`src/rtl/mem_read_arbiter_if.sv`:
```
// mem_read_arbiter_if
// Groups the requester, memory-read and write-through signals of the
// CPU/GPU memory read arbiter into one bundle.
//   slave  : the arbiter's view. It takes requests and memory responses,
//            and drives the acks, read data, memory strobes and timeout_err.
//   master : the environment's view. This is the CPU, GPU and memory side.
// Requester side : cpu_read/_addr/_data/_ack, gpu_read/_addr/_data/_ack
// Write channel  : cpu_write/_addr/_data -> mem_write/_addr/_data
// Memory side    : mem_read, mem_read_addr, mem_read_data, mem_read_ack
// Status         : timeout_err
interface mem_read_arbiter_if #(
   parameter int ADDR_W = 12,
   parameter int DATA_W = 8
);
   logic              cpu_read;
   logic [ADDR_W-1:0] cpu_read_addr;
   logic [DATA_W-1:0] cpu_read_data;
   logic              cpu_read_ack;
   logic              gpu_read;
   logic [ADDR_W-1:0] gpu_read_addr;
   logic [DATA_W-1:0] gpu_read_data;
   logic              gpu_read_ack;
   logic              cpu_write;
   logic [ADDR_W-1:0] cpu_write_addr;
   logic [DATA_W-1:0] cpu_write_data;
   logic              mem_read;
   logic [ADDR_W-1:0] mem_read_addr;
   logic [DATA_W-1:0] mem_read_data;
   logic              mem_read_ack;
   logic              mem_write;
   logic [ADDR_W-1:0] mem_write_addr;
   logic [DATA_W-1:0] mem_write_data;
   logic              timeout_err;

   modport slave (
      input  cpu_read, cpu_read_addr, gpu_read, gpu_read_addr,
      input  cpu_write, cpu_write_addr, cpu_write_data,
      input  mem_read_data, mem_read_ack,
      output cpu_read_data, cpu_read_ack, gpu_read_data, gpu_read_ack,
      output mem_read, mem_read_addr, mem_write, mem_write_addr, mem_write_data,
      output timeout_err
   );

   modport master (
      output cpu_read, cpu_read_addr, gpu_read, gpu_read_addr,
      output cpu_write, cpu_write_addr, cpu_write_data,
      output mem_read_data, mem_read_ack,
      input  cpu_read_data, cpu_read_ack, gpu_read_data, gpu_read_ack,
      input  mem_read, mem_read_addr, mem_write, mem_write_addr, mem_write_data,
      input  timeout_err
   );
endinterface

```
`src/rtl/mem_read_arbiter.sv`:
```
// mem_read_arbiter
// Shares one memory read port between the CPU and the GPU. Only one read is
// outstanding at a time. Grants use a round-robin pointer, and a watchdog
// force-completes a read if memory never answers. The CPU write channel
// passes straight through to memory. In IDLE, a CPU write blocks any read
// grant for that cycle, so a write is issued before a read in the same cycle.
// Ports:
//   clk   : system clock, rising edge
//   rst_n : asynchronous active-low reset
//   bus   : mem_read_arbiter_if.slave (requesters, memory, write channel)
// Parameters: ADDR_W, DATA_W, TIMEOUT (max WAIT cycles, 1..65535)
module mem_read_arbiter #(
   parameter int ADDR_W  = 12,
   parameter int DATA_W  = 8,
   parameter int TIMEOUT = 255
) (
   input logic               clk,
   input logic               rst_n,
   mem_read_arbiter_if.slave bus
);
   localparam logic [1:0] ST_IDLE  = 2'd0;
   localparam logic [1:0] ST_ISSUE = 2'd1;
   localparam logic [1:0] ST_WAIT  = 2'd2;
   localparam logic [1:0] ST_RESP  = 2'd3;

   localparam logic [15:0] CNT_LAST = 16'(TIMEOUT - 1);

   logic [1:0]        state_q, state_d;
   logic              owner_q, owner_d;   // 0 = CPU, 1 = GPU
   logic              prio_q, prio_d;     // 0 = CPU, 1 = GPU
   logic [ADDR_W-1:0] addr_q, addr_d;
   logic [15:0]       cnt_q, cnt_d;
   logic [DATA_W-1:0] cpu_data_q, cpu_data_d;
   logic [DATA_W-1:0] gpu_data_q, gpu_data_d;
   logic              cpu_ack_q, cpu_ack_d;
   logic              gpu_ack_q, gpu_ack_d;
   logic              mem_rd_q, mem_rd_d;
   // timeout_err_q is high only in RESP, so it also serves as the timeout flag.
   logic              timeout_err_q, timeout_err_d;
   logic              grant_gpu_s;

   // Next-state logic: arbitration, read sequencing and the watchdog.
   always_comb begin
      state_d       = state_q;
      owner_d       = owner_q;
      prio_d        = prio_q;
      addr_d        = addr_q;
      cnt_d         = cnt_q;
      cpu_data_d    = cpu_data_q;
      gpu_data_d    = gpu_data_q;
      cpu_ack_d     = 1'b0;
      gpu_ack_d     = 1'b0;
      mem_rd_d      = 1'b0;
      timeout_err_d = 1'b0;
      // The GPU wins if it is the only requester, or if both request and the pointer names the GPU.
      grant_gpu_s   = bus.gpu_read && (!bus.cpu_read || prio_q);

      case (state_q)
         ST_IDLE: begin
            if ((bus.cpu_read || bus.gpu_read) && !bus.cpu_write) begin
               owner_d  = grant_gpu_s;
               addr_d   = grant_gpu_s ? bus.gpu_read_addr : bus.cpu_read_addr;
               mem_rd_d = 1'b1;
               state_d  = ST_ISSUE;
            end else begin
               state_d  = ST_IDLE;
            end
         end
         ST_ISSUE, ST_WAIT: begin
            if (bus.mem_read_ack) begin
               // Zero-latency memory may ack while still in ISSUE.
               if (owner_q) begin
                  gpu_data_d = bus.mem_read_data;
               end else begin
                  cpu_data_d = bus.mem_read_data;
               end
               cpu_ack_d = !owner_q;
               gpu_ack_d = owner_q;
               state_d   = ST_RESP;
            end else if (state_q == ST_ISSUE) begin
               cnt_d   = 16'd0;
               state_d = ST_WAIT;
            end else if (cnt_q == CNT_LAST) begin
               if (owner_q) begin
                  gpu_data_d = {DATA_W{1'b0}};
               end else begin
                  cpu_data_d = {DATA_W{1'b0}};
               end
               cpu_ack_d     = !owner_q;
               gpu_ack_d     = owner_q;
               timeout_err_d = 1'b1;
               state_d       = ST_RESP;
            end else begin
               cnt_d = cnt_q + 16'd1;
            end
         end
         ST_RESP: begin
            prio_d  = !owner_q;
            state_d = ST_IDLE;
         end
         default: begin
            state_d = ST_IDLE;
         end
      endcase
   end

   // State and output registers.
   always_ff @(posedge clk or negedge rst_n) begin
      if (!rst_n) begin
         state_q       <= ST_IDLE;
         owner_q       <= 1'b0;
         prio_q        <= 1'b0;
         addr_q        <= {ADDR_W{1'b0}};
         cnt_q         <= 16'd0;
         cpu_data_q    <= {DATA_W{1'b0}};
         gpu_data_q    <= {DATA_W{1'b0}};
         cpu_ack_q     <= 1'b0;
         gpu_ack_q     <= 1'b0;
         mem_rd_q      <= 1'b0;
         timeout_err_q <= 1'b0;
      end else begin
         state_q       <= state_d;
         owner_q       <= owner_d;
         prio_q        <= prio_d;
         addr_q        <= addr_d;
         cnt_q         <= cnt_d;
         cpu_data_q    <= cpu_data_d;
         gpu_data_q    <= gpu_data_d;
         cpu_ack_q     <= cpu_ack_d;
         gpu_ack_q     <= gpu_ack_d;
         mem_rd_q      <= mem_rd_d;
         timeout_err_q <= timeout_err_d;
      end
   end

   assign bus.cpu_read_data  = cpu_data_q;
   assign bus.cpu_read_ack   = cpu_ack_q;
   assign bus.gpu_read_data  = gpu_data_q;
   assign bus.gpu_read_ack   = gpu_ack_q;
   assign bus.mem_read       = mem_rd_q;
   assign bus.mem_read_addr  = addr_q;
   assign bus.timeout_err    = timeout_err_q;

   // The write channel is never stalled or reordered.
   assign bus.mem_write      = bus.cpu_write;
   assign bus.mem_write_addr = bus.cpu_write_addr;
   assign bus.mem_write_data = bus.cpu_write_data;
endmodule

```
`src/flat_wrapper.sv`:
```
// flat-port wrapper written by rule: the top's interface ports become plain ports
module mem_read_arbiter_flat 
#(
   parameter int ADDR_W  = 12,
   parameter int DATA_W  = 8,
   parameter int TIMEOUT = 255
)
  (clk, rst_n, bus_cpu_read, bus_cpu_read_addr, bus_gpu_read, bus_gpu_read_addr, bus_cpu_write, bus_cpu_write_addr, bus_cpu_write_data, bus_mem_read_data, bus_mem_read_ack, bus_cpu_read_data, bus_cpu_read_ack, bus_gpu_read_data, bus_gpu_read_ack, bus_mem_read, bus_mem_read_addr, bus_mem_write, bus_mem_write_addr, bus_mem_write_data, bus_timeout_err);
  mem_read_arbiter_if #(.ADDR_W(ADDR_W), .DATA_W(DATA_W)) bus_i ();
  input logic clk;
  input logic rst_n;
  input wire logic [$bits(bus_i.cpu_read)-1:0] bus_cpu_read;
  input wire logic [$bits(bus_i.cpu_read_addr)-1:0] bus_cpu_read_addr;
  input wire logic [$bits(bus_i.gpu_read)-1:0] bus_gpu_read;
  input wire logic [$bits(bus_i.gpu_read_addr)-1:0] bus_gpu_read_addr;
  input wire logic [$bits(bus_i.cpu_write)-1:0] bus_cpu_write;
  input wire logic [$bits(bus_i.cpu_write_addr)-1:0] bus_cpu_write_addr;
  input wire logic [$bits(bus_i.cpu_write_data)-1:0] bus_cpu_write_data;
  input wire logic [$bits(bus_i.mem_read_data)-1:0] bus_mem_read_data;
  input wire logic [$bits(bus_i.mem_read_ack)-1:0] bus_mem_read_ack;
  output wire logic [$bits(bus_i.cpu_read_data)-1:0] bus_cpu_read_data;
  output wire logic [$bits(bus_i.cpu_read_ack)-1:0] bus_cpu_read_ack;
  output wire logic [$bits(bus_i.gpu_read_data)-1:0] bus_gpu_read_data;
  output wire logic [$bits(bus_i.gpu_read_ack)-1:0] bus_gpu_read_ack;
  output wire logic [$bits(bus_i.mem_read)-1:0] bus_mem_read;
  output wire logic [$bits(bus_i.mem_read_addr)-1:0] bus_mem_read_addr;
  output wire logic [$bits(bus_i.mem_write)-1:0] bus_mem_write;
  output wire logic [$bits(bus_i.mem_write_addr)-1:0] bus_mem_write_addr;
  output wire logic [$bits(bus_i.mem_write_data)-1:0] bus_mem_write_data;
  output wire logic [$bits(bus_i.timeout_err)-1:0] bus_timeout_err;
  assign bus_i.cpu_read = bus_cpu_read;
  assign bus_i.cpu_read_addr = bus_cpu_read_addr;
  assign bus_i.gpu_read = bus_gpu_read;
  assign bus_i.gpu_read_addr = bus_gpu_read_addr;
  assign bus_i.cpu_write = bus_cpu_write;
  assign bus_i.cpu_write_addr = bus_cpu_write_addr;
  assign bus_i.cpu_write_data = bus_cpu_write_data;
  assign bus_i.mem_read_data = bus_mem_read_data;
  assign bus_i.mem_read_ack = bus_mem_read_ack;
  assign bus_cpu_read_data = bus_i.cpu_read_data;
  assign bus_cpu_read_ack = bus_i.cpu_read_ack;
  assign bus_gpu_read_data = bus_i.gpu_read_data;
  assign bus_gpu_read_ack = bus_i.gpu_read_ack;
  assign bus_mem_read = bus_i.mem_read;
  assign bus_mem_read_addr = bus_i.mem_read_addr;
  assign bus_mem_write = bus_i.mem_write;
  assign bus_mem_write_addr = bus_i.mem_write_addr;
  assign bus_mem_write_data = bus_i.mem_write_data;
  assign bus_timeout_err = bus_i.timeout_err;
  mem_read_arbiter #(.ADDR_W(ADDR_W), .DATA_W(DATA_W), .TIMEOUT(TIMEOUT)) u_core (.clk(clk), .rst_n(rst_n), .bus(bus_i));
endmodule
```
`config.mk`:
```
export PLATFORM = asap7
export DESIGN_NAME = mem_read_arbiter_flat
export DESIGN_NICKNAME = d
export VERILOG_FILES = /design/src/rtl/mem_read_arbiter_if.sv /design/src/rtl/mem_read_arbiter.sv /design/src/flat_wrapper.sv
export SDC_FILE = /design/constraint.sdc
export NUM_CORES = 1
export LEC_CHECK = 0
export ABC_AREA = 1
export BUFFER_PORTS_ARGS = -buffer_cell BUFx2_ASAP7_75t_R
export CAP_MARGIN = 20
export CORE_MARGIN = 1
export CORE_UTILIZATION = 49
export CORNER = TC
export CTS_CLUSTER_DIAMETER = 20
export DETAILED_ROUTE_END_ITERATION = 10
export GPL_TIMING_DRIVEN = 0
export PLACE_DENSITY = 0.79
export SYNTH_ARGS = -nofsm -noshare
export SYNTH_HDL_FRONTEND = slang
export SYNTH_SLANG_ARGS = --single-unit
```
`constraint.sdc`:
```
# times in ps, capacitances in fF
create_clock -name clk -period 262 [get_ports clk]
set_clock_uncertainty 15 [all_clocks]
set_input_delay 78.6 -clock clk [delete_from_list [all_inputs] [get_ports clk]]
set_output_delay 78.6 -clock clk [all_outputs]
set_load 2 [all_outputs]
```
### Word-level counts from Yosys, hierarchy flattened

Cells that the tools add are included.

| word-level totals | value |
|---|---|
| word-level logic and storage cells | 67 |
| output and inout port bits | 53 |
| bits of input ports | 58 |
| register bits after elaboration | 52 |

| operators by class | value |
|---|---|
| reduce and logical (&&, ||, !) cells | 14 |
| equality and inequality tests | 7 |
| bitwise logic cells | 2 |
| muxes and demuxes | 32 |
| $add $sub $neg | 1 |

Operators by type and width:

| operator | number |
|---|---|
| $mux 8 | 10 |
| $mux 16 | 2 |
| $add 16x1->16 const B | 1 |
| $eq 16x8->1 const B | 1 |
| $mux 1 | 15 |
| $mux 12 | 1 |
| $reduce_and 4->1 | 2 |
| $mux 2 | 3 |
| $pmux 2 s3 | 1 |
| $eq 2x2->1 const B | 2 |
| $ne 4x2->1 const B | 1 |
| $logic_not 1->1 | 3 |
| $reduce_and 3->1 | 1 |
| $eq 2x1->1 const B | 1 |
| $logic_and 1x1->1 | 2 |
| $logic_not 2->1 | 1 |
| $logic_or 1x1->1 | 2 |
| $ne 2x1->1 const B | 1 |
| $ne 2x2->1 const B | 1 |
| $not 1->1 | 2 |
| $reduce_and 2->1 | 1 |
| $reduce_bool 2->1 | 1 |
| $reduce_or 2->1 | 1 |

### Longest topological paths before layout

Gate-level depths: netlist (run 1).

| depth | value |
|---|---|
| word-level depth | 5 |
| depth in mapped cells | 9 |
| gate-level depth less buffers | 8 |

### Least setup slack after synthesis (run 1)

OpenSTA, ideal clock, no wires.

| timing path | value |
|---|---|
| path kind | register -> register |
| start point | register u_core.state_q[0] |
| end point | register u_core.cpu_data_q[0] (netlist: u_core.bus.cpu_read_data[0]) |
| arrival | 245.9 ps |
| stages on the path, launching flop included | 10 |
| data required time | 220.1 ps |
| slack | -25.9 ps |
| period minus slack after synthesis | 287.9 ps |
| library setup time | 26.9 ps |
| buffers on the path | 2 |
| path through | DFFASRHQNx1 -> INVx1 -> NOR2x1 -> INVx1 -> NAND2x1 -> AND2x2 -> BUFx4f -> AND2x2 -> BUFx6f -> OAI21x1 |

| on the way | value |
|---|---|
| word-level cells in the longest chain between the ends | 3 |
| elaborated cells on any way between the ends | 5 |
| those cells by class | eq/ne: 3; reduce/logical: 2 |

RTL lines:

| element | line | text |
|---|---|---|
| from (decl) | mem_read_arbiter.sv:28 | `logic [1:0] state_q, state_d;` |
| from (signal assigned) | mem_read_arbiter.sv:122 | `state_q <= state_d;` |
| $eq 2x1->1 or $eq 2x2->1 (tied branches) | mem_read_arbiter.sv:58, mem_read_arbiter.sv:80 |  |
| $ne 2x2->1 (no source line) or $reduce_or 2->1 (tied branches) | - |  |
| $reduce_and 4->1 (no source line) * | - |  |
| to (signal assigned) | mem_read_arbiter.sv:115 | `cpu_data_q <= {DATA_W{1'b0}};` |
| to (signal assigned) | mem_read_arbiter.sv:127 | `cpu_data_q <= cpu_data_d;` |
| to (decl) | mem_read_arbiter.sv:33 | `logic [DATA_W-1:0] cpu_data_q, cpu_data_d;` |

Every way passes the cells marked *; elsewhere a longest branch is shown, timed or not.
A chain may end at the register's enable or synchronous reset.

### Worst setup path after layout (run 1)

| timing path | value |
|---|---|
| start point | register u_core.cnt_q[9] |
| end point | register u_core.cnt_q[12] |

| on the way | value |
|---|---|
| word-level cells in the longest chain between the ends | 3 |
| elaborated cells on any way between the ends | 6 |
| those cells by class | add/sub: 1; eq/ne: 2; mux: 2; reduce/logical: 1 |

RTL lines:

| element | line | text |
|---|---|---|
| from (decl) | mem_read_arbiter.sv:32 | `logic [15:0] cnt_q, cnt_d;` |
| from (signal assigned) | mem_read_arbiter.sv:126 | `cnt_q <= cnt_d;` |
| $add 16x1->16 or $eq 16x8->1 (tied branches) | mem_read_arbiter.sv:94, mem_read_arbiter.sv:83 |  |
| $mux 16 or $ne 2x1->1 (tied branches) | - |  |
| $mux 16 or $reduce_and 3->1 (tied branches) | - |  |

Several ways; a longest one is shown, not always the timed one. The select of a mux whose other input is x is not followed.

==> results of run 1 <==
==> final cells by class <==
type                    count  share of cell area, %
inverters                  64                   4.30
clock buffers               6                  0.777
clock inverters             2                  0.219
plain buffers              32                   4.28
multi-input cells         237                   37.9
tie cells                  52                   3.11
repair buffers            160                   19.5
well taps                  74                   2.95
flip-flops and latches     52                   26.9
==> timing repair <==
action | CTS | global route
setup endpoints to repair | 60 | 71
pin swaps | 31 | 26
setup buffers | 47 | 21
hold endpoints to repair | 0 | 0
gates cloned | 4 | 1
resized for setup | 39 | 51
==> power breakdown <==
part	internal (mW)	switching [mW]	leakage [nW]
Combinational	0.421	0.413	51.9
Clock	0.0392	0.0778	0.827
Sequential	0.319	0.0575	8.18
Total	0.779	0.548	60.9
==> per-layer routing <==
layer / global-route usage (%) / wire length [um] / up-vias
M3: 19.3 / 625 / 273
M5: 3.64 / 75 / 0
M1: - / - / 1548
M4: 2.02 / 86 / 93
M2: 18.1 / 363 / 2128
M6: 0 / 0 / 0
M7: 0 / 0 / -
==> worst reg2reg max path, delay by kind of cell (launching register included) <==
| kind | cells | stage delay (ps) |
|---|---|---|
| compound gates | 2 | 28 |
| buf+inv | 1 | 31 |
| simple gates | 5 | 102 |
| flops | 1 | 82 |
==> state kept, by name (all words and copies together), names as in the netlist <==
name	count
u_core.cnt_q	16
u_core.bus.mem_read_addr	12
u_core.bus.cpu_read_data	8
u_core.bus.gpu_read_data	8
u_core.state_q	2
u_core.bus.cpu_read_ack	1
u_core.bus.gpu_read_ack	1
u_core.bus.mem_read	1
u_core.bus.timeout_err	1
u_core.owner_q	1
u_core.prio_q	1
==> through the flow <==
stage | util, % | instance area (um^2) | total power, mW | setup slack, ps | cells
final | 72.5 | 73.2 | 1.33 | -14.8 | 679
after global routing | 72.5 | 73.2 | 1.37 | -19.4 | 679
after CTS | 68.6 | 69.2 | 1.24 | -9.15 | 658
after detailed placement | 61.5 | 62.0 | 0.968 | -49.6 | 601
after global placement | 61.5 | 62.0 | 0.959 | -48.0 | 601
after floorplan | - | 53.4 | 0.833 | -21.8 | 438
==> Yosys cell counts <==
cell type / instances / area share [%]
OR3x1: 2 / 0.35
NAND2x1: 44 / 7.6
INVx2: 3 / 0.35
TIEHIx1: 1 / 0.087
NAND3x1: 23 / 7.3
DFFASRHQNx1: 52 / 39
AOI21x1: 17 / 3.9
NOR3x1: 3 / 0.95
BUFx6f: 3 / 0.87
AO21x1: 30 / 5.2
AND3x4: 1 / 0.40
INVx3: 3 / 0.43
NOR2x2: 6 / 1.7
NOR2x1: 36 / 6.2
INVx1: 57 / 4.9
OA21x2: 4 / 0.81
BUFx12f: 1 / 0.52
INVx8: 1 / 0.29
BUFx3: 1 / 0.17
BUFx4f: 4 / 0.92
AND3x1: 6 / 1.0
NAND2x2: 3 / 0.87
AND2x2: 29 / 5.0
BUFx2: 26 / 3.7
OAI21x1: 28 / 6.5
XOR2x2: 2 / 0.63
AND4x1: 1 / 0.20
==> placed cells by master, fill, tap and decap left out <==
master | Yosys | final
AND2x2 | 29 | 26
AND2x4 | 0 | 5
AND3x1 | 6 | 6
AND3x4 | 1 | 1
AND4x2 | 0 | 1
AO21x1 | 30 | 30
AOI21x1 | 17 | 17
BUFx10 | 0 | 1
BUFx12f | 1 | 6
BUFx2 | 26 | 89
BUFx3 | 1 | 87
BUFx4f | 4 | 2
BUFx6f | 3 | 13
DFFASRHQNx1 | 52 | 52
INVx1 | 57 | 54
INVx2 | 3 | 4
INVx3 | 3 | 4
INVx4 | 0 | 2
INVx5 | 0 | 1
INVx8 | 1 | 1
NAND2x1 | 44 | 36
NAND2x2 | 3 | 11
NAND3x1 | 23 | 10
NAND3x2 | 0 | 13
NOR2x1 | 36 | 31
NOR2x2 | 6 | 11
NOR3x1 | 3 | 2
NOR3x2 | 0 | 1
OA21x2 | 4 | 4
OAI21x1 | 28 | 28
OR3x1 | 2 | 2
TIEHIx1 | 1 | 52
XOR2x2 | 2 | 2
==> path summary, 6_finish.rpt <==
| path | endpoint | start | slack, ps | cells after the start |
|---|---|---|---|---|
| worst min register to register | u_core.bus.cpu_read_data[4] | u_core.bus.cpu_read_data[4] | 53 | 2 |
| max in group asynchronous | u_core.cnt_q[14] | rst_n | 140 | 1 |
| min in group asynchronous | u_core.bus.mem_read_addr[0] | rst_n | 39 | 1 |
| worst min-delay path | u_core.bus.mem_read_addr[2] | bus_gpu_read_addr[2] | 34 | 3 |
| worst max-delay path | u_core.cnt_q[12] | u_core.cnt_q[9] | -15 | 8 |
| worst max register to register | u_core.cnt_q[12] | u_core.cnt_q[9] | -15 | 8 |
==> kinds of logic after synthesis <==
family | count (synthesis)
XOR/XNOR | 2
AND/OR/NAND/NOR | 154
buffers and inverters | 99
other | 1
flip-flops | 52
AO/OA/AOI/OAI | 79
==> run_results.csv, run 1 <==
group,metric,value,unit
cts,clk_pin_slew,50,ps
sta,hold_viol_final,0,
sta,rsz0062_at_grt,"true",
synthesis,ys_ff_latch,52,
detailed_routing,drt-initial-drc-count,38,
power_and_ir_drop,power.leakage,60.9,nW
detailed_routing,wirelength,1150,um
sta,relSlewSlack,25.2,%
placement,io_buffers,89,
detailed_routing,vias_per_cell,5.95,
die,die_h,12.2,um
sta,finalSetupTns,-95.4,ps
power_and_ir_drop,power_density,18100,nW/um^2
critical_path,worstSetupEndpointType,"flip-flop",
flow_run,max_cap_violations,0,
cts,cts_tree,"built",
cts,clk_latency,61,ps
detailed_routing,first_pass_iters,4,
placement,gp_congestion,0.525,
grt,grt_pass1_wl,1730,um
final_layout,final_nets,662,
grt,grt-ovfl-total,0,
sta,fmax,3.61,GHz
critical_path,worstPathCellList,"BUFx3 -> NOR2x1 -> NAND2x1 -> NOR2x2 -> NAND2x1 -> NOR2x1 -> OAI21x1 -> OAI21x1",
critical_path,crit_type,"reg2reg",
hold_path,min_path_type,"in2reg",
synthesis,synthAdderAreaFrac,0,%
critical_path,cp_max_fo,5,
final_layout,drive_above_1_share,47.1,%
synthesis,synthCells,387,
detailed_routing,ant_nets,0,
detailed_routing,wl_per_cell,1.69,um
final_layout,fillCellCount,495,
status,status,"finished, violations left",
cts,max-clock-path-buffers,2,
critical_path,crit_slowest_cell,"DFFASRHQNx1",
grt,grt_usage,8.83,%
synthesis,synth_xor_area_share,0.634,%
critical_path,required,288,ps
sta,hold_ws,34.2,ps
synthesis,syn_area,50.6,um^2
die,dieArea,148,um^2
critical_path,critical_path.max_stage_delay,82,ps
grt,first_global_vias,3892,
final_layout,seq_area,19.7,um^2
synthesis,yosysWarningCount,1,
cts,cts.sink_count,52,
critical_path,worstPathArrival,302,ps
synthesis,synth-compound-area-share,16.4,%
sta,maxSlewViolCount,0,
die,core,101,um^2
sta,worstMarginPinSlew,239,ps
grt,grt_max_degree,53,
synthesis,synth_cell_types,27,
die,ios,111,
synthesis,synth-seq-area-share,39.0,%
synthesis,synth-simple-area-share,31.7,%
cts,root_buffer,"BUFx2",
cts,postCtsHoldBufs,0,
synthesis,synth_comb_area_leader,"simple AND/OR/NAND/NOR gates",
sta,period_needed,277,ps
die,rows,37,
status,violations,"setup timing",
synthesis,syn_area_per_cell,0.131,um^2
critical_path,critPathBufInv,1,
detailed_routing,vias,4042,
critical_path,start_kind,"flip-flop",
critical_path,critPathTopFamily,"simple AND/OR/NAND/NOR gates",
final_layout,syn2layout_area_growth,44.7,%
placement,post-dp-hpwl,769,um
sta,fin_crit_sh,106,%
sta,setup_ws,-14.8,ps
detailed_routing,drc,0,
cts,cts_buffers,5,
power_and_ir_drop,ir_worst_vdd,9.08,mV
die,die_w,12.2,um
sta,setup_viol,32,
cts,htree_num_levels,2,
final_layout,n_antenna_cell,0,
die,initial_core_util,50.1,%
final_layout,multi_input_area,27.7,um^2
No activity file was read; power rests on OpenSTA's default activity.
==> run 2, diff against run 1 <==
--- a/config.mk
+++ b/config.mk
@@ -8,13 +8,15 @@
 export ABC_AREA = 1
 export BUFFER_PORTS_ARGS = -buffer_cell BUFx2_ASAP7_75t_R
 export CAP_MARGIN = 20
+export CELL_PAD_IN_SITES_DETAIL_PLACEMENT = 1
+export CELL_PAD_IN_SITES_GLOBAL_PLACEMENT = 1
 export CORE_MARGIN = 1
-export CORE_UTILIZATION = 49
+export CORE_UTILIZATION = 37
 export CORNER = TC
 export CTS_CLUSTER_DIAMETER = 20
 export DETAILED_ROUTE_END_ITERATION = 10
 export GPL_TIMING_DRIVEN = 0
-export PLACE_DENSITY = 0.79
+export PLACE_DENSITY = 0.78
 export SYNTH_ARGS = -nofsm -noshare
 export SYNTH_HDL_FRONTEND = slang
 export SYNTH_SLANG_ARGS = --single-unit
==> run_results.csv, run 2 (same netlist as run 1, synthesis figures left out) <==
group,metric,value,unit
detailed_routing,wirelength,1290,um
final_layout,fillCellCount,1016,
cts,root_buffer,"BUFx4",
detailed_routing,vias_per_cell,5.79,
detailed_routing,wl_per_cell,1.83,um
critical_path,required,292,ps
final_layout,final_cell_mix,"BUFx2 (99), BUFx3 (84), INVx1 (55)",
die,ios,111,
critical_path,crit_type,"reg2reg",
status,violations,"setup timing",
critical_path,critical_path.max_stage_delay,75,ps
critical_path,worstSetupEndpointType,"flip-flop",
cts,clk_latency,62,ps
sta,maxSlewViolCount,0,
detailed_routing,drt-initial-drc-count,56,
placement,gp_congestion,0.523,
sta,setup_viol,22,
sta,setup_ws,-5.36,ps
detailed_routing,vias,4062,
sta,worstMarginPinSlew,242,ps
detailed_routing,first_pass_iters,3,
final_layout,mostFrequentLayoutCell,"BUFx2",
critical_path,crit_slowest_cell,"DFFASRHQNx1",
die,initial_core_util,37.3,%
sta,fmax,3.74,GHz
die,core,135,um^2
die,rows,43,
final_layout,n_antenna_cell,0,
grt,grt_usage,7.52,%
grt,grt-ovfl-total,0,
cts,cts.sink_count,52,
cts,clk_pin_slew,30,ps
critical_path,rr_worst_depth,9,
die,die_h,13.7,um
critical_path,r2r_slack,-5,ps
hold_path,worstHoldPathCells,3,
final_layout,final_nets,673,
critical_path,reg2reg_from,"u_core.cnt_q[7]",
hold_path,min_to,"u_core.bus.mem_read_addr[11]",
grt,grt_max_degree,53,
flow_run,max_cap_violations,0,
grt,grt_pass1_wl,1840,um
sta,fin_crit_sh,102,%
final_layout,top_register,"u_core.cnt_q",
grt,m3_usage,16.0,%
critical_path,reg2reg_to,"u_core.cnt_q[4]",
final_layout,syn2layout_area_growth,47.2,%
placement,place_area,62.4,um^2
cts,max-clock-path-buffers,2,
critical_path,critPathBufInv,2,
critical_path,worstPathCellList,"NOR2x2 -> BUFx3 -> NAND2x1 -> NOR2x1 -> AOI21x1 -> NOR2x2 -> BUFx6f -> NAND2x2 -> NAND2x1",
cts,cts_tree,"built",
sta,hold_ws,38.3,ps
status,status,"finished, violations left",
detailed_routing,ant_nets,0,
grt,m4_usage,2.35,%
hold_path,hold_path.startpoint,"bus_gpu_read_addr[11]",
sta,finalSetupTns,-46.2,ps
cts,htree_num_levels,2,
grt,grt_busiest_layer,"M3",
sta,relSlewSlack,24.3,%
final_layout,drive_above_1_share,48.4,%
grt,grt_use_m2,15.1,%
sta,rsz0062_at_grt,"true",
critical_path,critPathTopFamily,"simple AND/OR/NAND/NOR gates",
power_and_ir_drop,ir_worst_vdd,6.29,mV
placement,dp_worst_setup_slack,-52.7,ps
final_layout,largest_reg_flops,16,
cts,cts_buffers,5,
sta,hold_viol_final,0,
final_layout,fin_area,74.4,um^2
die,die_w,13.7,um
detailed_routing,drc,0,
power_and_ir_drop,power_density,18200,nW/um^2
power_and_ir_drop,p_total,1.35,mW
critical_path,start_kind,"flip-flop",
critical_path,cp_max_fo,5,
grt,first_global_vias,3939,
placement,io_buffers,89,
placement,post-dp-hpwl,854,um
critical_path,worstPathArrival,297,ps
hold_path,min_path_type,"in2reg",
die,dieArea,187,um^2
power_and_ir_drop,power.leakage,62.8,nW
sta,period_needed,267,ps
-- run 2: repair_timing --
action | 4_1_cts | 5_1_grt
hold buffers | 0 | 0
pin swaps | 17 | 31
gates resized for setup | 20 | 53
setup buffers | 42 | 39
endpoints found under the setup margin | 47 | 71
gates cloned | 0 | 4
-- run 2: area by class of cell --
class | instances | area (um^2) | area share [%]
inverter | 64 | 3.09 | 4.15
multi-input combinational | 237 | 27.8 | 37.4
clock inverter | 2 | 0.175 | 0.235
sequential | 52 | 19.7 | 26.5
buffer | 31 | 2.99 | 4.02
timing repair buffer | 172 | 15.2 | 20.4
clock buffer | 6 | 0.685 | 0.921
tap | 86 | 2.51 | 3.37
tie | 52 | 2.27 | 3.06
-- run 2: worst max path at each step --
stage                      start               to  slack, ps  cells past startpoint
6_report         u_core.cnt_q[7]  u_core.cnt_q[4]         -5                      9
5_1_grt          u_core.cnt_q[7]  u_core.cnt_q[4]        -13                      9
4_1_cts          u_core.cnt_q[1]  u_core.cnt_q[5]         -4                      8
3_5_place_dp   u_core.state_q[1]  u_core.cnt_q[4]        -53                      8
3_3_place_gp   u_core.state_q[1]  u_core.cnt_q[4]        -52                      8
2_1_floorplan  u_core.state_q[1]  u_core.cnt_q[3]        -22                      8
-- run 2: report_power, final --
group	leakage [nW]	switching, mW	internal, mW	total, mW
Combinational	53.5	0.420	0.419	0.840
Clock	1.04	0.0803	0.0516	0.132
Sequential	8.18	0.0595	0.320	0.380
-- run 2: worst min-delay path, stage by stage --
cell and delay [ps]:
BUFx2 15, AO21x1 19, AO21x1 20
-- run 2: routing by layer --
| metal | routed length [um] | vias up |
|---|---|---|
| M1 | - | 1572 |
| M2 | 440 | 2211 |
| M3 | 707 | 198 |
| M4 | 69 | 81 |
| M5 | 70 | 0 |
| M6 | 0 | 0 |
| M7 | 0 | - |
-- run 2: stage by stage --
stage | util, % | std cells
2_1_floorplan | - | 438
3_3_place_gp | 46.1 | 613
3_5_place_dp | 46.1 | 613
4_1_cts | 50.1 | 661
5_1_grt | 55.0 | 702
6_report | 55.0 | 702
